### src/rtl/input_port.sv
// input_port: synchronized, debounced pushbutton plus switch byte
// with an enter/take producer handshake toward the control unit.
module input_port #(
  parameter int DEBOUNCE_CYCLES = 1000000,
  parameter int CNT_W           = 20
) (
  input  logic       clock,
  input  logic       reset,
  input  logic       keyRaw,
  input  logic [7:0] swRaw,
  input  logic       take,
  output logic [7:0] dataIn,
  output logic       enter,
  output logic       overrun,
  output logic       pressed
);

  // bit 1 of the state is the debounced level, so pressed is a flop
  localparam logic [1:0] RELEASED     = 2'b00;
  localparam logic [1:0] PRESS_PEND   = 2'b01;
  localparam logic [1:0] PRESSED      = 2'b10;
  localparam logic [1:0] RELEASE_PEND = 2'b11;

  localparam logic [CNT_W-1:0] CNT_ONE  = CNT_W'(1);
  localparam logic [CNT_W-1:0] CNT_LAST = CNT_W'(DEBOUNCE_CYCLES - 1);

  logic             key_s1_q, key_s2_q;
  logic [7:0]       sw_s1_q, sw_s2_q;
  logic [1:0]       state_q, state_d;
  logic [CNT_W-1:0] cnt_q, cnt_d;
  logic             press_evt;
  logic [7:0]       data_q, data_d;
  logic             enter_q, enter_d;
  logic             ovr_q, ovr_d;

  // two-flop synchronizers; key idles high (released)
  always_ff @(posedge clock or negedge reset) begin
    if (!reset) begin
      key_s1_q <= 1'b1;
      key_s2_q <= 1'b1;
      sw_s1_q  <= 8'h00;
      sw_s2_q  <= 8'h00;
    end else begin
      key_s1_q <= keyRaw;
      key_s2_q <= key_s1_q;
      sw_s1_q  <= swRaw;
      sw_s2_q  <= sw_s1_q;
    end
  end

  // debounce: the first mismatching cycle counts as 1, event on the last
  always_comb begin
    state_d   = state_q;
    cnt_d     = cnt_q;
    press_evt = 1'b0;
    unique case (state_q)
      RELEASED: begin
        if (!key_s2_q) begin
          state_d = PRESS_PEND;
          cnt_d   = CNT_ONE;
        end
      end
      PRESS_PEND: begin
        if (key_s2_q) begin
          state_d = RELEASED;
          cnt_d   = '0;
        end else if (cnt_q == CNT_LAST) begin
          state_d   = PRESSED;
          cnt_d     = '0;
          press_evt = 1'b1;
        end else begin
          cnt_d = cnt_q + CNT_ONE;
        end
      end
      PRESSED: begin
        if (key_s2_q) begin
          state_d = RELEASE_PEND;
          cnt_d   = CNT_ONE;
        end
      end
      RELEASE_PEND: begin
        if (!key_s2_q) begin
          state_d = PRESSED;
          cnt_d   = '0;
        end else if (cnt_q == CNT_LAST) begin
          state_d = RELEASED;
          cnt_d   = '0;
        end else begin
          cnt_d = cnt_q + CNT_ONE;
        end
      end
      default: begin
        state_d = RELEASED;
        cnt_d   = '0;
      end
    endcase
  end

  // debounce state and counter registers
  always_ff @(posedge clock or negedge reset) begin
    if (!reset) begin
      state_q <= RELEASED;
      cnt_q   <= '0;
    end else begin
      state_q <= state_d;
      cnt_q   <= cnt_d;
    end
  end

  // handshake: first pending byte wins unless consumed in the same cycle
  always_comb begin
    data_d  = data_q;
    enter_d = enter_q;
    ovr_d   = ovr_q;
    if (press_evt) begin
      if (!enter_q || take) begin
        data_d  = sw_s2_q;
        enter_d = 1'b1;
      end else begin
        ovr_d = 1'b1;
      end
    end else if (take && enter_q) begin
      enter_d = 1'b0;
    end
  end

  // handshake output registers; overrun is sticky until reset
  always_ff @(posedge clock or negedge reset) begin
    if (!reset) begin
      data_q  <= 8'h00;
      enter_q <= 1'b0;
      ovr_q   <= 1'b0;
    end else begin
      data_q  <= data_d;
      enter_q <= enter_d;
      ovr_q   <= ovr_d;
    end
  end

  assign dataIn  = data_q;
  assign enter   = enter_q;
  assign overrun = ovr_q;
  assign pressed = state_q[1];

endmodule

### config.mk
export PLATFORM = asap7
export DESIGN_NAME = input_port
export DESIGN_NICKNAME = d
export VERILOG_FILES = /design/src/rtl/input_port.sv
export SDC_FILE = /design/constraint.sdc
export NUM_CORES = 1
export LEC_CHECK = 0
export ABC_AREA = 1
export ABC_CLOCK_PERIOD_IN_PS = 370
export BUFFER_PORTS_ARGS = -buffer_cell BUFx3_ASAP7_75t_R
export CAP_MARGIN = 10
export CORE_ASPECT_RATIO = 2
export CORE_MARGIN = 1
export CORE_UTILIZATION = 30
export CORNER = WC
export DETAILED_ROUTE_END_ITERATION = 8
export GPL_ROUTABILITY_DRIVEN = 0
export PLACE_DENSITY_LB_ADDON = 0.15
export SYNTH_ARGS = -nofsm -noshare
export SYNTH_HDL_FRONTEND = slang
export SYNTH_SLANG_ARGS = --single-unit
### constraint.sdc
# times in ps, capacitances in fF
create_clock -name clock -period 370 [get_ports clock]
set_input_delay 74 -clock clock [delete_from_list [all_inputs] [get_ports clock]]
set_output_delay 74 -clock clock [all_outputs]
set_load 1 [all_outputs]
==> flow_metrics.py <==
metrics = {
    "logic_synthesis": {
        "yosys-top-cells-count": "50 x DFFASRHQNx1, 49 x INVx1, 22 x NAND2x1",
        "synth_comb_area_leader": "simple AND/OR/NAND/NOR gates",
        "netlist_area_um2": 40.5,
        "ys_ff_latch": 50,
        "synth_compound_area_share_pct": 10.8,
        "yosysWarnings": 1,
        "synth_xor_area_share_pct": 5.93,
        "synthSimpleGateAreaFrac_pct": 28.8,
        "synth.most_common_cell": "DFFASRHQNx1",
        "async_reset_ff_share_pct": 100,
        "synth.avg_cell_area_um2": 0.158,
        "ys_types": 29,
        "synth_top_area_share_pct": 46.7,
        "seq_area_frac_synth_pct": 46.7,
        "netlist_instances": 257,
        "ys.flop_type": "DFFASRHQNx1",
        "yosys-top-cells-area": "DFFASRHQNx1 47%, NAND3x1 6.3%, NAND2x2 5.8%",
        "yosysTopAreaCell": "DFFASRHQNx1",
        "synthAdderAreaFrac_pct": 0,
    },
    "pwr": {
        "peakVddDrop_v": 0.00189,
        "powerDensity_mw_per_mm2": 3280,
        "p_leak_nw": 578,
        "total_power_mw": 0.181,
    },
    "critical_path": {
        "cp_slowest_stage_delay_ps": 134,
        "required_ps": 428,
        "cp_max_fo": 5,
        "cp-end-kind": "flip-flop",
        "r2r-end": "dataIn[6]",
        "rrSetupSlack_ps": -22,
        "cp.arrival_ps": 450,
        "crit_slowest_cell": "DFFASRHQNx1",
        "r2r-start": "cnt_q[13]",
        "setup.worst_path.end": "dataIn[6]",
        "cp-startpoint": "cnt_q[13]",
        "worstSetupPathType": "reg -> reg",
        "r2r_cells": 7,
        "worstPathCellList": "NAND3x1 > NOR2x1 > NAND2x2 > NOR2x2 > NAND2x2 > OAI21x1 > NAND2x2",
        "critPathMostFrequentCell": "NAND2x2",
        "critPathLaunchType": "flip-flop",
    },
    "cts": {
        "clockRootBuffer": "BUFx4",
        "cts_tree": "done",
        "cts-buffers-inserted": 5,
        "clock_latency_ps": 86,
        "cts_htree_levels": 2,
        "clockBufferDepth": 2,
        "clk_pin_slew_ps": 46,
        "clock-sinks": 50,
    },
    "global_routing": {
        "grt.overflow.total": 0,
        "grt_max_degree": 33,
        "grt.total_usage_pct": 5.48,
        "first_global_vias": 2646,
        "grt_pass1_wl_um": 1270,
    },
    "placed_design": {
        "pre_cts_ws_ps": -25.2,
        "detailed_place.area_um2": 51.5,
        "dp_hpwl_um": 593,
        "io_buffers": 22,
    },
    "detailed_routing": {
        "antenna_left": 0,
        "wl_um": 770,
        "first_pass_iters": 2,
        "wl_per_cell_um": 1.47,
        "vias": 2525,
        "post_drt_via_cell_ratio": 4.81,
        "drc_errors": 0,
        "drt_iter0_drc": 19,
    },
    "cells_and_area": {
        "nets": 416,
        "area_delta_synth_final_pct": 36.3,
        "design_area_um2": 55.3,
        "diodes": 0,
        "final_layout_size_suffix_gt1_share_pct": 42.2,
    },
    "timing": {
        "timing.final.ws_setup_ps": -21.7,
        "rsz0062_at_grt": "true",
        "clock_skew_ps": 7.10,
        "finalCriticalPeriod_ps": 392,
        "slew_viol_final": 0,
        "tightest_slew_ps": 160,
        "hold_viol": 0,
        "fin_crit_sh_pct": 106,
        "max_slew_margin_pct": 50.0,
        "finalSetupViolCount": 26,
        "fmax_mhz": 2550,
    },
    "min_path": {
        "hp-class": "in -> async",
    },
    "status": {
        "status": "complete, but fails checks",
        "violations": "negative setup slack",
    },
    "floorplanning": {
        "core_um2": 132,
        "num_rows": 60,
        "die_h_um": 18.4,
        "dieArea_um2": 188,
        "start_util_pct": 30.7,
        "top_level_ports": 23,
        "die_w_um": 10.2,
    },
    "run": {
        "maxCapViolCount": 0,
    },
}
[cell type report]
class                   instances  area [um^2]
fillers                       693         76.8
clock buffers                   6        0.714
well taps                     120         3.50
repair buffers                 95         7.49
multi-input cells             150         19.9
clock inverters                 2        0.190
inverters                      52         2.36
tie cells                      50         2.19
flip-flops and latches         50         19.0
[timing repair]
item / 4_1_cts / 5_1_grt
endpoints found under the hold margin: 9 / 0
setup buffers: 3 / 7
setup endpoints to repair: 29 / 30
pin swaps: 17 / 15
gates cloned: 2 / 0
hold buffers: 9 / 0
resized for setup: 5 / 18
[flip-flops by register name (all words and copies together), names as in the netlist]
register  cells
sw_s1_q       8
enter         1
sw_s2_q       8
key_s1_q      1
overrun       1
state_q       2
dataIn        8
cnt_q        20
key_s2_q      1
[worst max-delay path: cells and delay by family, from the launching register on]
kind	cells	cell delay, ps
AOI/OAI and AO/OA	1	28
DFF	1	134
and+or+nand+nor	6	200
[worst min-delay path by stage]
stage | end | slack [ps] | cells after the start
4_1_cts | key_s1_q | 3 | 2
5_1_grt | sw_s1_q[0] | 1 | 2
3_3_place_gp | sw_s2_q[3] | 67 | 1
6_report | sw_s1_q[4] | 3 | 1
3_5_place_dp | sw_s2_q[3] | 69 | 1
2_1_floorplan | key_s1_q | 31 | 0
[kinds of logic (layout without fill, tap and decap cells)]
group	count (synthesis)	count (layout)
AO/OA/AOI/OAI	35	35
XOR/XNOR	15	15
buffers and inverters	58	155
flip-flops	50	50
other	1	50
AND/OR/NAND/NOR	98	100
[through the flow]
step	hold slack (ps)	instances	util, %	TNS, ps
6_report	2.51	525	41.8	-273
3_3_place_gp	67.5	496	39.0	-438
5_1_grt	1.04	525	41.8	-663
3_5_place_dp	68.8	496	39.0	-408
2_1_floorplan	31.2	306	-	-493
4_1_cts	2.63	518	40.6	-431
[cell usage in the layout, fill, tap and decap left out, types with 4 or more instances in the layout]
cell         Yosys  routed
NAND3x2          0       4
BUFx4            0       5
BUFx3            1      34
AOI21x1          4       4
NOR2x1          19      15
XOR2x2          10      10
XNOR2x2          5       5
BUFx2            1      60
INVx2            3       6
NOR2x2           6      10
NAND3x1         16      12
DFFASRHQNx1     50      50
NAND2x1         22      20
INVx1           49      46
TIEHIx1          1      50
NAND2x2         16      20
OAI22x1         12      12
OAI21x1         16      16
AND2x2           7       7
[report_power, final]
group | total, mW | switching [mW] | leakage [nW] | internal [mW]
clock network | 0.0734 | 0.0427 | 15.7 | 0.0307
logic | 0.0226 | 0.0142 | 459 | 0.00791
registers | 0.0851 | 0.00172 | 104 | 0.0833
[routing by layer]
layer	GRT usage [%]	share of wire, %	wire length (um)	up-vias
M7	0	0	0	-
M6	0	0	0	0
M5	1.83	3.0	23	0
M4	1.07	3.9	30	15
M3	13.9	63	488	51
M2	9.14	30	228	1434
M1	-	-	-	1025
No activity file was read; power rests on OpenSTA's default activity.
